**config.mk**
```make
export PLATFORM = ihp-sg13g2
export DESIGN_NAME = lcd_access_arbiter_flat
export DESIGN_NICKNAME = d
export VERILOG_FILES = /design/src/rtl/lcd_access_arbiter_pkg.sv /design/src/rtl/lcd_access_arbiter_if.sv /design/src/rtl/lcd_access_arbiter_rr_picker.sv /design/src/rtl/lcd_access_arbiter.sv /design/src/flat_wrapper.sv
export SDC_FILE = /design/constraint.sdc
export NUM_CORES = 1
export LEC_CHECK = 0
export BUFFER_PORTS_ARGS = -buffer_cell sg13g2_buf_2
export CAP_MARGIN = 20
export CORE_AREA = 20 20 106 109
export DETAILED_ROUTE_END_ITERATION = 8
export DIE_AREA = 0 0 126 129
export PLACE_DENSITY = 0.76
export SYNTH_ARGS = -nofsm -noshare
export SYNTH_HDL_FRONTEND = slang
export SYNTH_SLANG_ARGS = --single-unit
```
**constraint.sdc**
```tcl
create_clock -name clk -period 1.1 [get_ports clk]
set_input_delay 0.055 -clock clk [delete_from_list [all_inputs] [get_ports clk]]
set_output_delay 0.055 -clock clk [all_outputs]
set_load 0.01 [all_outputs]
```
**src/rtl/lcd_access_arbiter_pkg.sv**
```systemverilog
// Shared types and constants for the LCD access arbiter.
// States, HD44780 opcodes that need the long settle time, and default timing constants.
package lcd_arb_pkg;

    typedef enum logic [1:0] {
        ST_IDLE      = 2'd0,
        ST_ISSUE     = 2'd1,
        ST_WAIT_DONE = 2'd2,
        ST_GAP       = 2'd3
    } state_t;

    localparam logic [7:0] LCD_CLEAR = 8'h01;
    localparam logic [7:0] LCD_HOME  = 8'h02;

    localparam int DEF_NREQ            = 3;
    localparam int DEF_GAP_CYCLES      = 2000;
    localparam int DEF_LONG_GAP_CYCLES = 82000;
    localparam int DEF_TIMEOUT_CYCLES  = 1000000;

    typedef struct packed {
        logic       rs;
        logic [7:0] data;
    } cmd_t;

    // 0x03 is return-home with the don't-care bit set, so it settles as long as 0x02.
    function automatic logic is_long_cmd(input cmd_t c);
        return !c.rs && (c.data == LCD_CLEAR || c.data == LCD_HOME || c.data == 8'h03);
    endfunction

endpackage

```
**src/rtl/lcd_access_arbiter_if.sv**
```systemverilog
// Requester and LCD-controller signal bundle for the arbiter.
// master = arbiter side, slave = requesters plus controller side.
interface lcd_arb_if #(
    parameter int NREQ = 3
);
    logic [NREQ-1:0]   req;
    logic [8*NREQ-1:0] req_data;
    logic [NREQ-1:0]   req_rs;
    logic [NREQ-1:0]   ack;
    logic [1:0]        grant_id;
    logic              busy;
    logic [7:0]        lcd_data;
    logic              lcd_rs;
    logic              lcd_rw;
    logic              lcd_send;
    logic              lcd_done;
    logic              timeout_err;

    modport master (
        input  req, req_data, req_rs, lcd_done,
        output ack, grant_id, busy, lcd_data, lcd_rs, lcd_rw, lcd_send, timeout_err
    );

    modport slave (
        output req, req_data, req_rs, lcd_done,
        input  ack, grant_id, busy, lcd_data, lcd_rs, lcd_rw, lcd_send, timeout_err
    );
endinterface

```
**src/rtl/lcd_access_arbiter_rr_picker.sv**
```systemverilog
// Combinational round-robin picker: first asserted request at or after the pointer,
// wrapping modulo NREQ.
module lcd_rr_picker #(
    parameter int NREQ = 3
) (
    input  logic [NREQ-1:0] i_req,
    input  logic [1:0]      i_ptr,
    output logic            o_hit,
    output logic [1:0]      o_idx
);
    logic [1:0] w_cand [NREQ];

    for (genvar gi = 0; gi < NREQ; gi++) begin : g_cand
        assign w_cand[gi] = 2'((32'(i_ptr) + gi) % NREQ);
    end

    // Scan from the far end so the candidate closest to the pointer wins.
    always_comb begin
        o_hit = 1'b0;
        o_idx = 2'd0;
        for (int k = NREQ - 1; k >= 0; k--) begin
            if (i_req[w_cand[k]]) begin
                o_hit = 1'b1;
                o_idx = w_cand[k];
            end
        end
    end
endmodule

```
**src/rtl/lcd_access_arbiter.sv**
```systemverilog
// Round-robin arbiter sharing one LCD byte-write controller, with post-command settle gap.
// Optional done-wait timeout enabled by defining LCD_ARB_TIMEOUT_EN.
module lcd_access_arbiter
    import lcd_arb_pkg::*;
#(
    parameter int NREQ            = DEF_NREQ,
    parameter int GAP_CYCLES      = DEF_GAP_CYCLES,
    parameter int LONG_GAP_CYCLES = DEF_LONG_GAP_CYCLES,
    parameter int TIMEOUT_CYCLES  = DEF_TIMEOUT_CYCLES
) (
    input  logic      clk,
    input  logic      reset,
    lcd_arb_if.master bus
);
    localparam int GW = $clog2(LONG_GAP_CYCLES + 1);

    state_t          r_state, w_state_next;
    logic [1:0]      r_ptr, w_ptr_next;
    logic [1:0]      r_grant, w_grant_next;
    cmd_t            r_cmd, w_cmd_next;
    logic [NREQ-1:0] r_ack, w_ack_next;
    logic [GW-1:0]   r_gap, w_gap_next;
`ifdef LCD_ARB_TIMEOUT_EN
    localparam int TW = $clog2(TIMEOUT_CYCLES + 1);
    logic [TW-1:0]   r_tmo, w_tmo_next;
    logic            r_tmo_err, w_tmo_err_next;
`endif

    logic       w_hit;
    logic [1:0] w_idx;
    logic [1:0] w_ptr_inc;
    logic [7:0] w_src_data [NREQ];

    for (genvar gi = 0; gi < NREQ; gi++) begin : g_src
        assign w_src_data[gi] = bus.req_data[8*gi +: 8];
    end

    lcd_rr_picker #(.NREQ(NREQ)) u_picker (
        .i_req (bus.req),
        .i_ptr (r_ptr),
        .o_hit (w_hit),
        .o_idx (w_idx)
    );

    assign w_ptr_inc = (w_idx == 2'(NREQ - 1)) ? 2'd0 : w_idx + 2'd1;

    always_comb begin
        w_state_next = r_state;
        w_ptr_next   = r_ptr;
        w_grant_next = r_grant;
        w_cmd_next   = r_cmd;
        w_ack_next   = '0;
        w_gap_next   = r_gap;
`ifdef LCD_ARB_TIMEOUT_EN
        w_tmo_next     = r_tmo;
        w_tmo_err_next = r_tmo_err;
`endif
        case (r_state)
            ST_IDLE: begin
                if (w_hit) begin
                    w_grant_next    = w_idx;
                    w_cmd_next.rs   = bus.req_rs[w_idx];
                    w_cmd_next.data = w_src_data[w_idx];
                    w_ptr_next      = w_ptr_inc;
                    w_state_next    = ST_ISSUE;
                end
            end
            ST_ISSUE: begin
`ifdef LCD_ARB_TIMEOUT_EN
                w_tmo_next = '0;
`endif
                w_state_next = ST_WAIT_DONE;
            end
            ST_WAIT_DONE: begin
                if (bus.lcd_done) begin
                    w_ack_next[r_grant] = 1'b1;
                    w_gap_next   = is_long_cmd(r_cmd) ? GW'(LONG_GAP_CYCLES) : GW'(GAP_CYCLES);
                    w_state_next = ST_GAP;
                end
`ifdef LCD_ARB_TIMEOUT_EN
                // Release the source anyway and assume the worst-case settle time.
                else if (r_tmo == TW'(TIMEOUT_CYCLES - 1)) begin
                    w_ack_next[r_grant] = 1'b1;
                    w_tmo_err_next = 1'b1;
                    w_gap_next     = GW'(LONG_GAP_CYCLES);
                    w_state_next   = ST_GAP;
                end else begin
                    w_tmo_next = r_tmo + TW'(1);
                end
`endif
            end
            ST_GAP: begin
                if (r_gap <= GW'(1)) begin
                    w_gap_next   = '0;
                    w_state_next = ST_IDLE;
                end else begin
                    w_gap_next = r_gap - GW'(1);
                end
            end
            default: w_state_next = ST_IDLE;
        endcase
    end

    always_ff @(posedge clk or posedge reset) begin
        if (reset) begin
            r_state <= ST_IDLE;
            r_ptr   <= '0;
            r_grant <= '0;
            r_cmd   <= '0;
            r_ack   <= '0;
            r_gap   <= '0;
`ifdef LCD_ARB_TIMEOUT_EN
            r_tmo     <= '0;
            r_tmo_err <= 1'b0;
`endif
        end else begin
            r_state <= w_state_next;
            r_ptr   <= w_ptr_next;
            r_grant <= w_grant_next;
            r_cmd   <= w_cmd_next;
            r_ack   <= w_ack_next;
            r_gap   <= w_gap_next;
`ifdef LCD_ARB_TIMEOUT_EN
            r_tmo     <= w_tmo_next;
            r_tmo_err <= w_tmo_err_next;
`endif
        end
    end

    assign bus.ack      = r_ack;
    assign bus.grant_id = r_grant;
    assign bus.busy     = (r_state != ST_IDLE);
    assign bus.lcd_data = r_cmd.data;
    assign bus.lcd_rs   = r_cmd.rs;
    assign bus.lcd_rw   = 1'b0;
    assign bus.lcd_send = (r_state == ST_ISSUE);
`ifdef LCD_ARB_TIMEOUT_EN
    assign bus.timeout_err = r_tmo_err;
`else
    assign bus.timeout_err = 1'b0;
`endif
endmodule

```
**src/flat_wrapper.sv**
```systemverilog
// flat-port wrapper written by rule: the top's interface ports become plain ports
module lcd_access_arbiter_flat import lcd_arb_pkg::*;
#(
    parameter int NREQ            = DEF_NREQ,
    parameter int GAP_CYCLES      = DEF_GAP_CYCLES,
    parameter int LONG_GAP_CYCLES = DEF_LONG_GAP_CYCLES,
    parameter int TIMEOUT_CYCLES  = DEF_TIMEOUT_CYCLES
)
  (clk, reset, bus_req, bus_req_data, bus_req_rs, bus_lcd_done, bus_ack, bus_grant_id, bus_busy, bus_lcd_data, bus_lcd_rs, bus_lcd_rw, bus_lcd_send, bus_timeout_err);
  lcd_arb_if #(.NREQ(NREQ)) bus_i ();
  input  logic clk;
  input  logic reset;
  input wire logic [$bits(bus_i.req)-1:0] bus_req;
  input wire logic [$bits(bus_i.req_data)-1:0] bus_req_data;
  input wire logic [$bits(bus_i.req_rs)-1:0] bus_req_rs;
  input wire logic [$bits(bus_i.lcd_done)-1:0] bus_lcd_done;
  output wire logic [$bits(bus_i.ack)-1:0] bus_ack;
  output wire logic [$bits(bus_i.grant_id)-1:0] bus_grant_id;
  output wire logic [$bits(bus_i.busy)-1:0] bus_busy;
  output wire logic [$bits(bus_i.lcd_data)-1:0] bus_lcd_data;
  output wire logic [$bits(bus_i.lcd_rs)-1:0] bus_lcd_rs;
  output wire logic [$bits(bus_i.lcd_rw)-1:0] bus_lcd_rw;
  output wire logic [$bits(bus_i.lcd_send)-1:0] bus_lcd_send;
  output wire logic [$bits(bus_i.timeout_err)-1:0] bus_timeout_err;
  assign bus_i.req = bus_req;
  assign bus_i.req_data = bus_req_data;
  assign bus_i.req_rs = bus_req_rs;
  assign bus_i.lcd_done = bus_lcd_done;
  assign bus_ack = bus_i.ack;
  assign bus_grant_id = bus_i.grant_id;
  assign bus_busy = bus_i.busy;
  assign bus_lcd_data = bus_i.lcd_data;
  assign bus_lcd_rs = bus_i.lcd_rs;
  assign bus_lcd_rw = bus_i.lcd_rw;
  assign bus_lcd_send = bus_i.lcd_send;
  assign bus_timeout_err = bus_i.timeout_err;
  lcd_access_arbiter #(.NREQ(NREQ), .GAP_CYCLES(GAP_CYCLES), .LONG_GAP_CYCLES(LONG_GAP_CYCLES), .TIMEOUT_CYCLES(TIMEOUT_CYCLES)) u_core (.clk(clk), .reset(reset), .bus(bus_i));
endmodule
```
**ihp-sg13g2_excerpts/config.mk**
```make
# From ihp-sg13g2/config.mk (excerpt)
# A value set with ?= is a default, which the design's own settings replace.
export DONT_USE_CELLS += \
sg13g2_lgcp_1 \
sg13g2_sighold \
sg13g2_slgcp_1 \
sg13g2_dfrbp_2
export MIN_ROUTING_LAYER    ?= Metal2
export MAX_ROUTING_LAYER    ?= Metal5
```
**ihp-sg13g2_excerpts/tech.lef**
```lef
# From ihp-sg13g2/lef/sg13g2_tech.lef (excerpt)
LAYER Metal1
  TYPE ROUTING ;
  DIRECTION HORIZONTAL ;
  PITCH 0.42 ;
  WIDTH 0.16 ;
END Metal1
LAYER Metal2
  TYPE ROUTING ;
  DIRECTION VERTICAL ;
  PITCH 0.48 ;
  WIDTH 0.20 ;
END Metal2
LAYER Metal3
  TYPE ROUTING ;
  DIRECTION HORIZONTAL ;
  PITCH 0.42 ;
  WIDTH 0.20 ;
END Metal3
LAYER Metal4
  TYPE ROUTING ;
  DIRECTION VERTICAL ;
  PITCH 0.48 ;
  WIDTH 0.20 ;
END Metal4
LAYER Metal5
  TYPE ROUTING ;
  DIRECTION HORIZONTAL ;
  PITCH 0.42 ;
  WIDTH 0.20 ;
END Metal5
# From ihp-sg13g2/lef/sg13g2_stdcell.lef (excerpt)
SITE CoreSite
  CLASS CORE ;
  SIZE 0.48 BY 3.78 ;
END CoreSite
```
**ihp-sg13g2_excerpts/setRC.tcl**
```tcl
# From ihp-sg13g2/setRC.tcl (excerpt)
# Resistance in kohm and capacitance in pF, per um of wire. Final timing uses extracted values instead.
set_layer_rc -layer Metal2 -resistance 2.53519E-03 -capacitance 1.69121E-04
set_layer_rc -layer Metal3 -resistance 1.54329E-03 -capacitance 1.82832E-04
set_layer_rc -layer Metal4 -resistance 6.31424E-04 -capacitance 1.66454E-04
set_layer_rc -layer Metal5 -resistance 6.84051E-04 -capacitance 8.57431E-05
set_wire_rc -signal -resistance 2.07259E-03 -capacitance 1.73072E-04
set_wire_rc -clock -resistance 2.48603E-03 -capacitance 1.44812E-04
```
**ihp-sg13g2_excerpts/cells.lib**
```liberty
/* Excerpt of the cell library that the flow read, with its values unchanged. Cells: for some kinds
   of gate, the type with the most total area after synthesis of run 1. Some cells of the worst
   setup path after synthesis of run 1 are included. Delay tables are given for some arcs of that
   path. Of an arc's conditions, only those that set its delay on the path are kept. Further tables
   are examples, with their first few index points only. Everything else is left out. */
/* ihp-sg13g2/lib/sg13g2_stdcell_typ_1p20V_25C.lib */
library (sg13g2_stdcell_typ_1p20V_25C) {
  delay_model : table_lookup;
  capacitive_load_unit (1,pf);
  leakage_power_unit : "1pW";
  time_unit : "1ns";
  voltage_unit : "1V";
  nom_temperature : 25;
  nom_voltage : 1.2;
  operating_conditions (sg13g2_stdcell_typ_1p20V_25C) {
    process : 1;
    temperature : 25;
    voltage : 1.2;
  }
  power_lut_template (POWER_7x7ds1) {
    variable_1 : input_transition_time;
    variable_2 : total_output_net_capacitance;
  }
  lu_table_template (TIMING_DELAY_7x7ds1) {
    variable_1 : input_net_transition;
    variable_2 : total_output_net_capacitance;
  }
  power_lut_template (passive_POWER_7x1ds1) {
    variable_1 : input_transition_time;
  }
  cell (sg13g2_a21o_1) {
    area : 12.7008;
    pin (X) {
      direction : "output";
      function : "((A1*A2)+B1)";
      timing () {
        related_pin : "B1";
        timing_sense : positive_unate;
        timing_type : combinational;
        when : "(A1 * !A2)";
        cell_fall (TIMING_DELAY_7x7ds1) {
          index_1 ("0.0186, 0.0966, 0.174, 0.3294, 0.6408, 1.263, 2.5074");
          index_2 ("0.001, 0.0234, 0.039, 0.0648, 0.108, 0.18, 0.3");
          values ( \
            "0.0901402, 0.154753, 0.190701, 0.248833, 0.345181, 0.505336, 0.771759", \
            "0.12255, 0.187535, 0.223801, 0.282021, 0.378277, 0.538487, 0.805015", \
            "0.146158, 0.212662, 0.249121, 0.307515, 0.404032, 0.564307, 0.83072", \
            "0.180788, 0.24963, 0.286374, 0.344934, 0.441959, 0.602351, 0.869126", \
            "0.228856, 0.303456, 0.340949, 0.39918, 0.496167, 0.656833, 0.923722", \
            "0.291131, 0.376099, 0.414691, 0.472539, 0.569275, 0.729958, 0.997325", \
            "0.370661, 0.475097, 0.517637, 0.578478, 0.676273, 0.835808, 1.10286" \
          );
        }
      }
    }
    pin (A1) {
      direction : "input";
      capacitance : 0.00271758;
      rise_capacitance : 0.00270998;
      fall_capacitance : 0.00272519;
    }
    pin (A2) {
      direction : "input";
      capacitance : 0.00280734;
      rise_capacitance : 0.00285139;
      fall_capacitance : 0.00276328;
    }
    pin (B1) {
      direction : "input";
      capacitance : 0.00263163;
      rise_capacitance : 0.00269596;
      fall_capacitance : 0.00256731;
    }
  }
  cell (sg13g2_a21oi_1) {
    area : 9.072;
    cell_leakage_power : 114.477;
    pin (Y) {
      direction : "output";
      function : "!((A1*A2)+B1)";
    }
    pin (A1) {
      direction : "input";
      capacitance : 0.00301392;
      rise_capacitance : 0.00298592;
      fall_capacitance : 0.00304192;
    }
    pin (A2) {
      direction : "input";
      capacitance : 0.00304949;
      rise_capacitance : 0.00309582;
      fall_capacitance : 0.00300316;
    }
    pin (B1) {
      direction : "input";
      capacitance : 0.00287829;
      rise_capacitance : 0.0029488;
      fall_capacitance : 0.00280779;
    }
  }
  cell (sg13g2_dfrbpq_1) {
    area : 48.9888;
    cell_leakage_power : 510.516;
    pin (Q) {
      direction : "output";
      function : "IQ";
      timing () {
        related_pin : "CLK";
        timing_sense : non_unate;
        timing_type : rising_edge;
        cell_fall (TIMING_DELAY_7x7ds1) {
          index_1 ("0.0186, 0.0966, 0.174, 0.3294, 0.6408, 1.263, 2.5074");
          index_2 ("0.001, 0.0234, 0.039, 0.0648, 0.108, 0.18, 0.3");
          values ( \
            "0.154285, 0.209118, 0.243731, 0.300859, 0.396453, 0.555453, 0.820278", \
            "0.191894, 0.246853, 0.281603, 0.338701, 0.434144, 0.593605, 0.857955", \
            "0.217177, 0.272107, 0.306819, 0.363899, 0.459339, 0.618299, 0.883161", \
            "0.253708, 0.308658, 0.343414, 0.400468, 0.495945, 0.654813, 0.919667", \
            "0.304544, 0.359502, 0.394272, 0.451322, 0.546755, 0.705678, 0.97054", \
            "0.373717, 0.428682, 0.463415, 0.520528, 0.615938, 0.774976, 1.03977", \
            "0.460282, 0.51517, 0.549932, 0.607023, 0.702482, 0.861511, 1.12629" \
          );
        }
      }
    }
    pin (CLK) {
      direction : "input";
      capacitance : 0.00276968;
      rise_capacitance : 0.00296935;
      fall_capacitance : 0.00253673;
      internal_power () {
        rise_power (passive_POWER_7x1ds1) {
          index_1 ("0.0186, 0.0966");
          values ( \
            "0.0110468, 0.0106605" \
          );
        }
      }
    }
    pin (D) {
      direction : "input";
      capacitance : 0.00141962;
      rise_capacitance : 0.00140953;
      fall_capacitance : 0.00142972;
    }
    pin (RESET_B) {
      direction : "input";
      capacitance : 0.00508666;
      rise_capacitance : 0.00509659;
      fall_capacitance : 0.00507838;
    }
    ff (IQ,IQN) {
      clear : "RESET_B'";
      clocked_on : "CLK";
      next_state : "D";
    }
  }
  cell (sg13g2_mux2_1) {
    area : 18.144;
    cell_leakage_power : 246.339;
    pin (X) {
      direction : "output";
      function : "(!S*A0)+(S*A1)";
    }
    pin (A0) {
      direction : "input";
      capacitance : 0.00278055;
      rise_capacitance : 0.00282301;
      fall_capacitance : 0.00273808;
    }
    pin (A1) {
      direction : "input";
      capacitance : 0.00288461;
      rise_capacitance : 0.0029269;
      fall_capacitance : 0.00284232;
    }
    pin (S) {
      direction : "input";
      capacitance : 0.00505031;
      rise_capacitance : 0.00509659;
      fall_capacitance : 0.00500403;
    }
  }
  cell (sg13g2_nand2_1) {
    area : 7.2576;
    cell_leakage_power : 81.2456;
    pin (Y) {
      direction : "output";
      function : "!(A*B)";
      internal_power () {
        related_pin : "B";
        rise_power (POWER_7x7ds1) {
          index_1 ("0.0186, 0.0966, 0.174");
          index_2 ("0.001, 0.0234, 0.039");
          values ( \
            "0.00191815, 0.00206323, 0.00203896", \
            "0.00176814, 0.00192937, 0.00193448", \
            "0.00188254, 0.00186873, 0.00190522" \
          );
        }
      }
    }
    pin (A) {
      direction : "input";
      capacitance : 0.00288593;
      rise_capacitance : 0.00292764;
      fall_capacitance : 0.00284422;
    }
    pin (B) {
      direction : "input";
      capacitance : 0.00297812;
      rise_capacitance : 0.00309603;
      fall_capacitance : 0.0028602;
    }
  }
  cell (sg13g2_o21ai_1) {
    area : 9.072;
    cell_leakage_power : 126.64;
    pin (Y) {
      direction : "output";
      function : "!((A1+A2)*B1)";
      timing () {
        related_pin : "A2";
        timing_sense : negative_unate;
        timing_type : combinational;
        cell_rise (TIMING_DELAY_7x7ds1) {
          index_1 ("0.0186, 0.0966, 0.174, 0.3294, 0.6408, 1.263, 2.5074");
          index_2 ("0.001, 0.0234, 0.039, 0.0648, 0.108, 0.18, 0.3");
          values ( \
            "0.0584838, 0.216364, 0.323736, 0.501108, 0.797254, 1.29094, 2.11355", \
            "0.0878974, 0.251992, 0.359716, 0.537206, 0.834034, 1.32767, 2.1505", \
            "0.108542, 0.286795, 0.394957, 0.572486, 0.869307, 1.3633, 2.186", \
            "0.138326, 0.351492, 0.466028, 0.646014, 0.942668, 1.43697, 2.25916", \
            "0.182284, 0.454787, 0.590403, 0.787454, 1.09313, 1.58775, 2.4096", \
            "0.246029, 0.602823, 0.773941, 1.01491, 1.36082, 1.8818, 2.7062", \
            "0.341258, 0.812032, 1.03885, 1.34698, 1.78162, 2.39048, 3.28783" \
          );
        }
      }
    }
    pin (A1) {
      direction : "input";
      capacitance : 0.00337155;
      rise_capacitance : 0.00346418;
      fall_capacitance : 0.00327892;
    }
    pin (A2) {
      direction : "input";
      capacitance : 0.0033406;
      rise_capacitance : 0.00352754;
      fall_capacitance : 0.00315366;
    }
    pin (B1) {
      direction : "input";
      capacitance : 0.00320963;
      rise_capacitance : 0.00329962;
      fall_capacitance : 0.00311964;
    }
  }
}
```
# Yosys cells after proc, flatten, opt, wreduce, memory -nomap -nowiden
# Index checks and enable logic that the tools add are counted.
[word_totals]
regBits = 35
inputBits = 33
output_inout_bits = 18
elab_cells = 74
[op_classes]
add_sub_neg = 4
n_div = 3
magnitude_cmp = 8
eq_ne = 10
n_mux = 30
bitwise = 1
reduce_logical = 11
[op_table]
columns = ["op", "count"]
rows = [
  ["modulo 32 x 2 -> 32 bit, second input constant", 2],
  ["2-to-1 mux 17 bit", 3],
  ["one-hot mux 17 bit (2 select lines)", 1],
  ["modulo 2 x 2 -> 32 bit, second input constant", 1],
  ["<= comparator 17 x 1 -> 1 bit, second input constant", 1],
  ["subtractor 17 x 1 -> 17 bit, second input constant", 1],
  ["binary-select mux 8 bit (select 2 bit)", 1],
  ["== test 8 x 2 -> 1 bit, second input constant", 2],
  ["2-to-1 mux 8 bit", 2],
  ["< comparator 2 x 3 -> 1 bit, second input constant", 5],
  ["2-to-1 mux 2 bit", 7],
  ["binary-select mux 1 bit (select 2 bit)", 4],
  ["== test 8 x 1 -> 1 bit, second input constant", 1],
  ["2-to-1 mux 1 bit", 8],
  ["one-hot mux 2 bit (4 select lines)", 1],
  ["== test 2 bit, second input constant", 3],
  ["2-to-1 mux 3 bit", 2],
  ["inequality test 2 bit, second input constant", 2],
  ["AND reduction 2 bit", 2],
  ["nonzero test 2 bit", 2],
  ["adder 2 x 1 -> 3 bit, second input constant", 1],
  ["adder 2 x 2 -> 3 bit, second input constant", 1],
  ["greater-or-equal comparator 3 bit, second input constant", 1],
  ["inverter 2 -> 3 bit", 1],
  ["other kinds (10)", 12],
]

# Logic depth before layout (Yosys ltp)
# Gate-level depths: netlist of run 1.
[logic_depth]
depth_word = 11
ltp_mapped = 7
ltp_nobuf = 5

# By module
# Synthesis of run 1 repeated with hierarchy kept, for this count alone.
[hier_totals]
cells_unflattened = 218
area_unflattened_um2 = 3483.0
[by_module_without_submodules]
columns = ["module", "n_inst", "cells_each", "area_per_inst_um2"]
rows = [
  ["lcd_access_arbiter", 1, 208, 3383.3],
  ["lcd_rr_picker", 1, 10, 99.8],
]

# Worst setup path after synthesis of run 1
# Ideal clock, no wire load.
[synth_path]
path_kind = "register -> register"
from = "reg u_core.r_gap[1]"
to = "reg u_core.r_gap[15]"
setup_ns = 0.119
t_arrival_ns = 1.061
required_ns = 0.981
setup_slack_ns = -0.080
stages_incl_launch_ff = 6
period_less_slack_ns = 1.180
path_cell_list = "dfrbpq_1 -> nor4_2 -> nand4_1 -> o21ai_1 -> a21oi_1 -> a21o_1"
[synth_via]
elab_chain_cells = 3
[synth_lines]
columns = ["element", "line_no", "text"]
rows = [
  ["start, declared", "lcd_access_arbiter.sv:22", "logic [GW-1:0] r_gap, w_gap_next;"],
  ["start signal, assigned", "lcd_access_arbiter.sv:122", "r_gap <= w_gap_next;"],
  ["subtractor 17 x 1 -> 17 bit or <= comparator 17 x 1 -> 1 bit (tied branches)", "lcd_access_arbiter.sv:97, lcd_access_arbiter.sv:93", ""],
  ["2-to-1 mux 17 bit (*)", "lcd_access_arbiter.sv:93", "if (r_gap <= GW'(1)) begin"],
  ["one-hot mux 17 bit (2 select lines) (*)", "lcd_access_arbiter.sv:58", "case (r_state)"],
]
# Every way passes the cells marked *; elsewhere a longest branch is shown, timed or not.
# A chain may end at the register's enable or synchronous reset.

# Worst setup path in the final report of run 1
[layout_path]
from = "reg u_core.r_gap[2]"
to = "reg u_core.r_gap[4]"
# Same word-level chain as after synthesis.

# The excerpt's cells in the synthesized netlist of run 1
[synth_cells_by_type]
columns = ["cell_type", "count", "area_um2"]
rows = [
  ["dfrbpq_1", 34, 1665.6],
  ["nand2_1", 30, 217.7],
  ["mux2_1", 11, 199.6],
  ["o21ai_1", 19, 172.4],
  ["a21oi_1", 18, 163.3],
  ["a21o_1", 12, 152.4],
  ["other types (22)", 97, 895.8],
  ["total", 221, 3466.8],
]

# Cell delays on the worst setup path before layout of run 1
# Ideal clock, no wire load.
[synth_path_start]
path_kind = "register -> register"
launch_clk_at_ns = 0.0000
[synth_arcs]
columns = ["cell_type", "pins", "edge_in_out", "input_slew_ns", "fanout", "load_pF", "cell_delay_ns", "out_arrival_ns"]
rows = [
  ["dfrbpq_1", "CLK->Q", "rise->fall", 0.0000, 6, 0.0197, 0.1910, 0.1910],
  ["nor4_2", "B->Y", "fall->rise", 0.0680, 7, 0.0212, 0.2441, 0.4350],
  ["nand4_1", "D->Y", "rise->fall", 0.2383, 5, 0.0198, 0.2992, 0.7343],
  ["o21ai_1", "A2->Y", "fall->rise", 0.2560, 1, 0.0031, 0.1427, 0.8770],
  ["a21oi_1", "A2->Y", "rise->fall", 0.1043, 1, 0.0026, 0.0817, 0.9587],
  ["a21o_1", "B1->X", "fall->fall", 0.0452, 1, 0.0014, 0.1024, 1.0611],
]
[synth_capture]
t_arrival_ns = 1.0611
required_ns = 0.9810
setup_slack_ns = -0.0800

==> results of run 1 <==
==> cell families after synthesis <==
kind of cell,count (synthesis)
AOI/OAI and AO/OA,63
muxes,11
buffers and inverters,28
DFF,34
other,1
and+or+nand+nor,84
==> area by class of cell <==
type                       instances  share of cell area
inverter                          16              0.0198
timing repair buffer              98               0.196
sequential                        34               0.374
clock inverter                     6             0.00728
multi-input combinational        158               0.371
clock buffer                       9              0.0291
tie                                2             0.00323
==> metal layers <==
metal | part of all wire | vias to the layer above
Metal5 | 0 | -
Metal4 | 0.030 | 0
Metal3 | 0.46 | 47
Metal2 | 0.51 | 813
Metal1 | - | 1004
==> state kept, by name, indices dropped and copies added, names as in the netlist <==
signal	flops
u_core.bus.ack	3
u_core.r_ptr	2
u_core.r_gap	17
u_core.r_state	2
u_core.bus.lcd_data	8
u_core.bus.lcd_rs	1
u_core.bus.grant_id	1
==> final timing paths <==
kind | startpoint | end | depth (start not counted)
min in group asynchronous | reset | u_core.r_gap[2] | 2
worst max register to register | u_core.r_gap[2] | u_core.r_gap[4] | 6
worst max-delay path | u_core.r_gap[2] | u_core.r_gap[4] | 6
worst min register to register | u_core.r_gap[14] | u_core.r_gap[14] | 2
worst min-delay path | bus_req_data[20] | u_core.bus.lcd_data[4] | 3
max in group asynchronous | reset | u_core.r_gap[14] | 3
==> placed cells by master, fill, tap and decap left out, types with 2 or more instances in the layout <==
cell       n
buf_2     58
nand3_1    8
o21ai_1   19
dfrbpq_1  28
buf_1     35
mux2_1    11
nand3b_1   3
nor3_1     6
or2_1      3
buf_8      3
nand4_1    2
nor3_2     4
dfrbpq_2   6
nor4_2     3
nand2b_1   4
a22oi_1   13
a21oi_2    3
nand2_1   30
a21oi_1   15
and2_1     5
tielo      2
buf_4     11
nor2_1     7
or4_1      2
nor2b_1    2
a21o_1    11
inv_1     21
==> Yosys cell counts <==
master,count
nor3_2,2
nor4_2,2
o21ai_1,19
nor2b_1,2
a21o_1,12
nand3_1,8
and4_1,1
dfrbpq_1,34
nor2_1,8
nand3b_1,3
or3_1,1
a221oi_1,1
and2_1,6
nand4_1,2
buf_1,10
nand2b_1,4
inv_2,1
or4_1,2
mux2_1,11
buf_2,2
nor3_1,8
tielo,1
a21oi_1,18
a22oi_1,13
nor4_1,2
or2_1,3
inv_1,15
nand2_1,30
==> worst max-delay path, delay by kind of cell (launching register included) <==
kind	cells	cell delay, ns
and+or+nand+nor	3	0.49
DFF	1	0.20
buffers and inverters	1	0.10
AOI/OAI and AO/OA	2	0.16
==> through the flow <==
| stage | setup TNS [ns] | total power [mW] | std cells |
|---|---|---|---|
| after global routing | -0.171 | 3.83 | 323 |
| final | 0 | 3.64 | 323 |
| after detailed placement | -0.110 | 2.95 | 299 |
| after CTS | 0 | 3.59 | 314 |
| after floorplan | -0.213 | 2.65 | 222 |
| after global placement | -0.0603 | 2.93 | 299 |
==> power groups by stage <==
| stage | Sequential [mW] | Combinational (mW) | Clock [mW] |
|---|---|---|---|
| floorplan | 2.14 | 0.507 | 0 |
| global placement | 2.14 | 0.789 | 0 |
| detailed placement | 2.14 | 0.809 | 0 |
| CTS | 2.14 | 0.824 | 0.629 |
| global route | 2.16 | 0.971 | 0.693 |
| finish | 2.15 | 0.882 | 0.607 |
==> timing repair <==
item	in CTS	in global routing
hold buffers	0	0
pin swaps	0	10
setup endpoints to repair	11	25
resized for setup	3	13
setup buffers	0	9
==> reports/summary.log, run 1 <==
qor: status.outcome complete, no violations
qor: pwr.p_per_area 811 nW/um2
qor: yosys.postSynthAreaPerCell 15.7 um2
qor: pwr.power_switching_share 0.246
qor: placement.total_half_perimeter_wirelength_after_legalization_and_detailed_placement 5810 um
qor: clocking.clock_tree.buffer_depth 2
qor: floorplanning.num_io_pins 51
qor: clocking.clock_sink_count 34
qor: drt.drt-initial-drc-count 75
qor: clocking.worst_setup_hold_path_clk_slew 0.04 ns
qor: finish.area.growth.synth_to_final 29.4%
qor: critical_path.worstPathCellList nor4_2 -> and4_1 -> buf_2 -> and2_2 -> a21o_1 -> a22oi_1
qor: critical_path.critical-path-slowest-cell dfrbpq_2
qor: floorplanning.dieArea 16300 um2
qor: sta.min_period 1.08 ns
qor: yosys.synthCells 221
qor: finish.antennaDiodeCount 0
qor: placement.buffer_ports.inserted 48
qor: yosys.netlist.top_cell.by_area dfrbpq_1
qor: yosys.synth-warning-count 1
qor: global_route.grt_first_pass_wirelength 11200 um
qor: drt.wire_per_inst 22.6 um
qor: global_route.grt_antenna_before_repair 0
qor: drt.vias 1864
qor: drt.postRouteAntennaNets 0
qor: yosys.synth.mux.area_fraction 0.0576
qor: floorplanning.initial_utilization 0.488
qor: yosys.syn_area 3470 um2
qor: global_route.grt.metal3_usage 0.103
qor: sta.finalSetupViolations 0
qor: global_route.overflow 0
qor: yosys.synth_comb_area_leader simple AND/OR/NAND/NOR gates
qor: critical_path.critical-path-max-stage-delay 0.20 ns
qor: clocking.worst_skew_pair.late_latency 0.22 ns
qor: drt.metal3_length 3340 um
qor: global_route.use_metal2 0.159
qor: placement.dpl_worst_slack -0.0425 ns
qor: critical_path.arrival 1.17 ns
qor: yosys.synthXorXnorAreaFrac 0
qor: floorplanning.die-width 126 um
qor: sta.fin_worst_skew 0.00767 ns
qor: critical_path.crit_fanout 5
qor: drt.drc_errors 0
qor: yosys.synthDominantCellAreaShare 0.480
qor: pwr.power.leakage 191 nW
qor: finish.layout.core_utilization 0.632
qor: job.max_cap_viol_count 0
qor: sta.worstMarginPinSlew 0.373 ns
qor: drt.metal4WireLength 222 um
qor: finish.multi_input_area 1660 um2
qor: sta.number_of_max_fanout_violations_in_the_final_report 0
qor: finish.layout.filler_cells 365
qor: finish.nets 352
qor: pwr.switching_power 0.896 mW
qor: finish.layout-drive-gt1-share 0.285
qor: global_route.grt_start_max_net_pins 9
qor: yosys.postSynthRegisterBits 34
qor: drt.wl_metal2 3750 um
qor: yosys.compound_gate_fraction_of_synth_area 0.186
qor: sta.max_clock_freq 926 MHz
qor: critical_path.criticalPathCategory reg2reg
qor: clocking.cts_inserted_buffers 9
qor: sta.post-route-worst-setup-slack 0.0202 ns
qor: yosys.synth.top_cells.by_area dfrbpq_1 48%, nand2_1 6.3%, mux2_1 5.8%
qor: finish.design_area 4490 um2
qor: drt.firstDrtPassIters 4
qor: sta.final.period_utilization 0.982
qor: critical_path.kind_of_launch_point_of_the_worst_setup_path flop
qor: clocking.cts_tree built
qor: critical_path.end_kind flop
qor: floorplanning.tap-cell-count 0
qor: global_route.globalRoute.busiestLayer Metal2
qor: clocking.cts-htree-levels 3
qor: pwr.irDropWorstVdd 0.00410 V
qor: critical_path.ff2ff_setup_slack 0.02 ns
qor: clocking.cell_at_the_root_of_the_clock_tree buf_4
qor: global_route.grt_pass1_vias 1865
qor: sta.relSlewSlack 0.851
qor: hold_path.holdCritPathClass in2reg
qor: global_route.grt_use_metal4 0
qor: yosys.simple_gate_portion_of_the_synthesized_area 0.222
qor: pwr.share_clk_of_total_power 0.167
qor: drt.vias_per_cell 5.77
qor: floorplanning.floorplan.die.height 129 um
qor: sta.rsz0062_at_grt true
qor: sta.slew_violations 0
qor: pwr.power_report.internal_total 2.74 mW
qor: placement.detailed_place.area 4200 um2
qor: sta.fin_hold_ws 0.0225 ns
qor: yosys.sequential_cell_area_fraction_in_the_yosys_report 0.480
qor: global_route.grt_usage 0.0635
qor: drt.drt_wl_total 7310 um
qor: floorplanning.core-area 7110 um2
qor: yosys.netlist-cell-type-count 28
qor: floorplanning.core.rowCount 22
qor: critical_path.required 1.19 ns
qor: pwr.power.share.sequential 0.591
qor: finish.layout.area.seq 1680 um2
qor: sta.timing.final.hold_violations 0
qor: placement.finalWeightedCongestion 0.579
qor: pwr.power.combinational.fraction 0.242
No activity file was read; power rests on OpenSTA's default activity.
==> inputs of run 2 (changes only) <==
==> constraint.sdc (replaced) <==
create_clock -name clk -period 1.1 [get_ports clk]
set_input_delay 0 -clock clk [delete_from_list [all_inputs] [get_ports clk]]
set_output_delay 0 -clock clk [all_outputs]
set_load 0.01 [all_outputs]
==> reports/summary.log, run 2 (synthesis gave the netlist of run 1 again) <==
qor: critical_path.ff2ff_path_depth 6 [unchanged]
qor: clocking.worst_skew_pair.late_latency 0.22 ns [about the same]
qor: pwr.power.combinational.fraction 0.256 [+0.014]
qor: critical_path.ff2ff_setup_slack -0.02 ns [-0.04 ns]
qor: clocking.cts-htree-levels 3 [unchanged]
qor: clocking.cell_at_the_root_of_the_clock_tree buf_4
qor: finish.nets 363 [+3.1%]
qor: floorplanning.initial_utilization 0.488 [unchanged]
qor: sta.max_clock_freq 894 MHz [-3.4%]
qor: sta.number_of_max_fanout_violations_in_the_final_report 0 [unchanged]
qor: floorplanning.core-area 7110 um2 [unchanged]
qor: status.violations_in_the_final_reports setup timing
qor: sta.finalSetupViolations 3 [+3]
qor: finish.area.growth.synth_to_final 35.5%
qor: global_route.grt_usage 0.0692 [+0.00573]
qor: pwr.power_report.internal_total 2.79 mW [+1.7%]
qor: critical_path.critical-path-slowest-cell and4_1
qor: sta.finalSetupTns -0.0299 ns [-0.0299 ns]
qor: global_route.grt_pass1_vias 1952 [+4.7%]
qor: hold_path.holdCritPathClass in2reg
qor: job.max_cap_viol_count 0 [unchanged]
qor: clocking.clock_tree.buffer_depth 2 [unchanged]
qor: finish.largest_register u_core.r_gap
qor: finish.mostFrequentLayoutCell buf_2
qor: finish.layout.cells.most_common_list 57 x buf_2, 35 x buf_1, 29 x nand2_1, 27 x dfrbpq_1, 21 x inv_1
qor: pwr.power.share.sequential 0.583 [-0.008]
qor: pwr.share_clk_of_total_power 0.162 [-0.005]
qor: drt.drt_wl_total 8010 um [+9.5%]
qor: finish.layout-drive-gt1-share 0.287 [+0.00260]
qor: critical_path.end_kind flop
qor: finish.antennaDiodeCount 0 [unchanged]
qor: critical_path.crit_fanout 5 [unchanged]
qor: critical_path.critical-path-max-stage-delay 0.22 ns [+0.02 ns]
qor: floorplanning.dieArea 16300 um2 [unchanged]
qor: finish.largest_register_ff_count 17 [unchanged]
qor: critical_path.arrival 1.21 ns [+0.04 ns]
qor: drt.vias 1968 [+5.6%]
qor: sta.rsz0062_at_grt true
qor: drt.drc_errors 0 [unchanged]
qor: critical_path.timing.rr.start u_core.r_gap[2]
qor: drt.vias_per_cell 5.89 [+2.1%]
qor: floorplanning.die-width 126 um [unchanged]
qor: pwr.irDropWorstVdd 0.0126 V [+210%]
qor: clocking.clock_sink_count 34 [unchanged]
qor: pwr.power_switching_share 0.246 [about the same]
qor: global_route.grt_start_max_net_pins 9 [unchanged]
qor: placement.buffer_ports.inserted 48 [unchanged]
qor: critical_path.required 1.19 ns [about the same]
qor: finish.layout.core_utilization 0.661 [+0.0296]
qor: placement.numPlacedInstances 302 [+1.0%]
qor: global_route.overflow 0 [unchanged]
qor: floorplanning.tap-cell-count 0 [unchanged]
qor: finish.fin_cells 334 [+3.4%]
qor: sta.final.period_utilization 1.02 [+0.0347]
qor: critical_path.criticalPathCategory reg2reg
qor: placement.finalWeightedCongestion 0.579 [about the same]
qor: hold_path.hold_path_end u_core.bus.lcd_data[7]
qor: sta.slew_violations 0 [unchanged]
qor: floorplanning.floorplan.die.height 129 um [unchanged]
qor: critical_path.kind_of_launch_point_of_the_worst_setup_path flop
qor: pwr.fin_total_pwr 3.70 mW [+1.7%]
qor: pwr.switching_power 0.911 mW [+1.7%]
qor: sta.worstMarginPinSlew 0.307 ns [-0.0665 ns]
qor: clocking.cts_tree built
qor: sta.fin_worst_skew 0.00292 ns [-0.00475 ns]
qor: hold_path.worst_hold_path.num_cells 4 [+1]
qor: floorplanning.num_io_pins 51 [unchanged]
qor: sta.relSlewSlack 0.878 [+0.0265]
qor: drt.wire_per_inst 24.0 um [+5.9%]
qor: finish.layout.filler_cells 358 [-1.9%]
qor: finish.layout.area.seq 1680 um2 [+0.11%]
qor: clocking.worst_setup_hold_path_clk_slew 0.04 ns [about the same]
qor: clocking.cts_inserted_buffers 9 [unchanged]
qor: sta.min_period 1.12 ns [+0.0382 ns]
qor: pwr.p_per_area 788 nW/um2 [-2.8%]
qor: sta.timing.final.hold_violations 0 [unchanged]
qor: hold_path.timing.hold.worst.start bus_req_data[15]
qor: critical_path.worstPathCellList nor4_2 -> and4_1 -> buf_8 -> and2_2 -> a21o_1 -> a22oi_1
qor: drt.postRouteAntennaNets 0 [unchanged]
qor: floorplanning.core.rowCount 22 [unchanged]
qor: global_route.grt_first_pass_wirelength 12300 um [+10%]
qor: global_route.grt_antenna_before_repair 0 [unchanged]
qor: sta.post-route-worst-setup-slack -0.0180 ns [-0.0382 ns]
qor: placement.total_half_perimeter_wirelength_after_legalization_and_detailed_placement 6000 um [+3.4%]
qor: finish.multi_input_area 1670 um2 [+0.44%]
qor: drt.firstDrtPassIters 4 [unchanged]
qor: pwr.power.leakage 182 nW [-4.9%]
qor: status.outcome finished, violations left
qor: drt.drt-initial-drc-count 104 [+39%]
qor: critical_path.r2r-end u_core.r_gap[6]
[run 2: final cells by class]
type | instances | area share
flip-flops and latches | 34 | 0.357
inverters | 16 | 0.0189
multi-input cells | 158 | 0.356
tie cells | 2 | 0.00309
repair buffers | 109 | 0.230
clock inverters | 6 | 0.00695
clock buffers | 9 | 0.0278
[run 2: how the worst max path moves through the flow]
stage,startpoint,slack [ns],end,cells after the start
finish,u_core.r_gap[2],-0.02,u_core.r_gap[6],6
global route,u_core.r_gap[2],-0.06,u_core.r_gap[7],6
CTS,u_core.r_gap[1],0.006,u_core.r_gap[7],6
detailed placement,u_core.r_gap[1],-0.09,u_core.r_gap[7],6
global placement,u_core.r_gap[1],-0.05,u_core.r_gap[8],6
floorplan,u_core.r_gap[0],-0.06,u_core.r_gap[15],5
[run 2: metrics by stage]
| step | worst slack, ns | hold WS, ns | cell area (um2) |
|---|---|---|---|
| floorplan | -0.0640 | 0.123 | 3480 |
| global placement | -0.0533 | 0.184 | 4220 |
| detailed placement | -0.0947 | 0.190 | 4220 |
| CTS | 0.00573 | 0.000839 | 4540 |
| global route | -0.0633 | 0.0519 | 4700 |
| finish | -0.0180 | 0.0611 | 4700 |
[run 2: timing repair]
action | in CTS | in global routing
hold buffers | 9 | 1
setup endpoints to repair | 16 | 21
gates resized for setup | 3 | 19
setup buffers | 0 | 7
pin swaps | 0 | 14
endpoints found under the hold margin | 9 | 1
[run 2: worst max-delay path, delay by kind of cell, from the launching register on]
kind / cells / cell delay [ns]
buffers and inverters: 1 / 0.09
and+or+nand+nor: 3 / 0.53
DFF: 1 / 0.20
AOI/OAI and AO/OA: 2 / 0.16
[run 2: routing by layer]
layer   vias up  wire length, um  GRT usage
Metal5        -                0          0
Metal4        0              441   0.000299
Metal3       86             3280      0.105
Metal2      855             4290      0.183
Metal1     1027                -          -
[run 2: power by group through the flow]
stage          clock network (mW)  registers (mW)  logic (mW)
4_1_cts                     0.615            2.13       0.858
6_report                    0.598            2.16       0.946
3_3_place_gp                    0            2.14       0.796
2_1_floorplan                   0            2.14       0.507
3_5_place_dp                    0            2.15       0.824
5_1_grt                     0.667            2.18        1.04
==> inputs of run 3 (changes only) <==
--- a/config.mk
+++ b/config.mk
@@ -7,10 +7,12 @@
 export LEC_CHECK = 0
 export BUFFER_PORTS_ARGS = -buffer_cell sg13g2_buf_2
 export CAP_MARGIN = 20
-export CORE_AREA = 20 20 106 109
+export CELL_PAD_IN_SITES_DETAIL_PLACEMENT = 1
+export CELL_PAD_IN_SITES_GLOBAL_PLACEMENT = 2
+export CORE_AREA = 20 20 127 130
 export DETAILED_ROUTE_END_ITERATION = 8
-export DIE_AREA = 0 0 126 129
-export PLACE_DENSITY = 0.76
+export DIE_AREA = 0 0 147 150
+export PLACE_DENSITY_LB_ADDON = 0.1
 export SYNTH_ARGS = -nofsm -noshare
 export SYNTH_HDL_FRONTEND = slang
 export SYNTH_SLANG_ARGS = --single-unit
==> reports/summary.log, run 3 (synthesis gave the netlist of run 1 again) <==
qor: floorplanning.initial_utilization 0.307 [-0.181]
qor: sta.slew_violations 0 [unchanged]
qor: drt.vias_per_cell 5.65 [-4.2%]
qor: sta.number_of_max_fanout_violations_in_the_final_report 0 [unchanged]
qor: finish.fin_cells 354 [+6.0%]
qor: sta.worstMarginPinSlew 0.279 ns [-0.0275 ns]
qor: finish.nets 382 [+5.2%]
qor: critical_path.required 1.21 ns [+0.02 ns]
qor: pwr.power.combinational.fraction 0.285 [+0.029]
qor: placement.total_half_perimeter_wirelength_after_legalization_and_detailed_placement 6840 um [+14%]
qor: drt.firstDrtPassIters 4 [unchanged]
qor: finish.design_area 4860 um2 [+3.4%]
qor: floorplanning.floorplan.die.height 150 um [+16%]
qor: critical_path.crit_fanout 5 [unchanged]
qor: status.outcome finished, violations left
qor: placement.detailed_place.area 4260 um2 [+0.95%]
qor: finish.largest_register_ff_count 17 [unchanged]
qor: drt.drt_wl_total 9030 um [+13%]
qor: floorplanning.die-width 147 um [+17%]
qor: clocking.clock_tree.buffer_depth 2 [unchanged]
qor: sta.timing.final.hold_violations 0 [unchanged]
qor: pwr.power.leakage 394 nW [+120%]
qor: global_route.grt_first_pass_wirelength 14200 um [+15%]
qor: status.violations_in_the_final_reports setup timing
qor: pwr.power_switching_share 0.258 [+0.0120]
qor: floorplanning.tap-cell-count 0 [unchanged]
qor: pwr.irDropWorstVdd 0.00654 V [-48%]
qor: critical_path.critical-path-slowest-cell dfrbpq_2
qor: drt.postRouteAntennaNets 0 [unchanged]
qor: pwr.power.share.sequential 0.548 [-0.035]
qor: pwr.share_clk_of_total_power 0.167 [+0.005]
qor: sta.finalSetupTns -0.234 ns [-0.204 ns]
qor: finish.layout-drive-gt1-share 0.285 [-0.00211]
qor: finish.area.growth.synth_to_final 40.0%
qor: critical_path.critical-path-max-stage-delay 0.19 ns [-0.03 ns]
qor: sta.post-route-worst-setup-slack -0.0482 ns [-0.0302 ns]
qor: critical_path.worstPathCellList buf_2 -> nor4_2 -> buf_1 -> and2_1 -> nand3b_1 -> buf_4 -> or4_1 -> nand4_1
qor: global_route.grt_pass1_vias 2229 [+14%]
qor: drt.drt-initial-drc-count 66 [-37%]
qor: clocking.clock_sink_count 34 [unchanged]
qor: floorplanning.dieArea 22100 um2 [+36%]
qor: sta.rsz0062_at_grt true
qor: sta.finalSetupViolations 8 [+5]
qor: job.max_cap_viol_count 0 [unchanged]
qor: clocking.cell_at_the_root_of_the_clock_tree buf_4
qor: pwr.fin_total_pwr 3.88 mW [+4.9%]
qor: finish.mostFrequentLayoutCell buf_2
qor: finish.layout.cells.most_common_list 59 x buf_2, 53 x buf_1, 30 x nand2_1, 27 x dfrbpq_1, 21 x inv_1
qor: global_route.grt_antenna_before_repair 0 [unchanged]
qor: clocking.worst_setup_hold_path_clk_slew 0.05 ns [about the same]
qor: clocking.worst_skew_pair.late_latency 0.23 ns [about the same]
qor: hold_path.holdCritPathClass in2reg
qor: finish.layout.filler_cells 823 [+130%]
qor: critical_path.end_kind flop
qor: finish.largest_register u_core.r_gap
qor: global_route.overflow 0 [unchanged]
qor: sta.fin_worst_skew 0.00817 ns [+0.00525 ns]
qor: floorplanning.core.rowCount 28 [+27%]
qor: sta.relSlewSlack 0.889 [+0.0110]
qor: clocking.cts_tree built
qor: placement.numPlacedInstances 312 [+3.3%]
qor: floorplanning.num_io_pins 51 [unchanged]
qor: placement.finalWeightedCongestion 0.573 [-1.1%]
qor: critical_path.kind_of_launch_point_of_the_worst_setup_path flop
qor: finish.antennaDiodeCount 0 [unchanged]
qor: drt.vias 1999 [+1.6%]
qor: sta.min_period 1.15 ns [+0.0302 ns]
qor: sta.max_clock_freq 871 MHz [-2.6%]
qor: drt.wire_per_inst 25.5 um [+6.4%]
qor: pwr.p_per_area 799 nW/um2 [+1.5%]
qor: clocking.cts_inserted_buffers 9 [unchanged]
qor: sta.final.period_utilization 1.04 [+0.0274]
qor: pwr.power_report.internal_total 2.88 mW [+3.2%]
qor: floorplanning.core-area 11300 um2 [+59%]
qor: global_route.grt_usage 0.0581 [-0.0111]
qor: critical_path.arrival 1.26 ns [+0.05 ns]
qor: placement.buffer_ports.inserted 48 [unchanged]
qor: sta.fin_hold_ws 0.0124 ns [-0.0487 ns]
qor: pwr.switching_power 1.00 mW [+10%]
qor: critical_path.criticalPathCategory reg2reg
qor: global_route.grt_start_max_net_pins 9 [unchanged]
qor: clocking.cts-htree-levels 3 [unchanged]
qor: drt.drc_errors 0 [unchanged]
[run 3: stage by stage]
step / worst slack (ns) / util
floorplan: -0.0640 / -
global placement: -0.0705 / 0.378
detailed placement: -0.0932 / 0.378
CTS: -0.0620 / 0.416
global route: -0.158 / 0.431
finish: -0.0482 / 0.431
[run 3: power groups by stage]
stage / registers (mW) / logic (mW) / clock network (mW)
after floorplan: 2.14 / 0.507 / 0
after global placement: 2.12 / 0.917 / 0
after detailed placement: 2.13 / 0.905 / 0
after CTS: 2.11 / 0.996 / 0.673
after global routing: 2.14 / 1.24 / 0.733
final: 2.13 / 1.11 / 0.648
[run 3: cell type report]
class / count / area, um2 / area share
Multi-Input combinational cell: 158 / 1680 / 0.346
Timing Repair Buffer: 128 / 1220 / 0.251
Sequential cell: 34 / 1680 / 0.346
Clock inverter: 6 / 32.7 / 0.00673
Inverter: 16 / 88.9 / 0.0183
Tie cell: 2 / 14.5 / 0.00299
Clock buffer: 10 / 138 / 0.0284
[run 3: critical path: cells and delay by family (launching register included)]
kind / cells / cell delay [ns]
and+or+nand+nor: 5 / 0.55
buffers and inverters: 3 / 0.29
DFF: 1 / 0.19
[run 3: final timing paths]
| path | startpoint | endpoint | slack, ns | cells past startpoint |
|---|---|---|---|---|
| max | u_core.r_gap[1] | u_core.r_gap[9] | -0.05 | 8 |
| min | bus_req[0] | u_core.r_ptr[0] | 0.01 | 3 |
| max reg2reg | u_core.r_gap[1] | u_core.r_gap[9] | -0.05 | 8 |
| min reg2reg | u_core.r_gap[14] | u_core.r_gap[14] | 0.30 | 2 |
| max in group asynchronous | reset | u_core.bus.grant_id[1] | 0.60 | 4 |
| min in group asynchronous | reset | u_core.r_gap[10] | 0.15 | 2 |
[run 3: timing repair]
action | 4_1_cts | 5_1_grt
setup buffers | 9 | 11
gates cloned | 0 | 0
pin swaps | 10 | 17
endpoints found under the setup margin | 18 | 25
gates resized for setup | 7 | 23
hold buffers | 9 | 0
hold endpoints to repair | 9 | 0
[run 3: layer usage]
metal   vias to the layer above  track usage  wire length (um)
Metal5                        -            0                 0
Metal4                        0     0.000646                68
Metal3                        8       0.0953              4130
Metal2                      931        0.143              4830
Metal1                     1060            -                 -
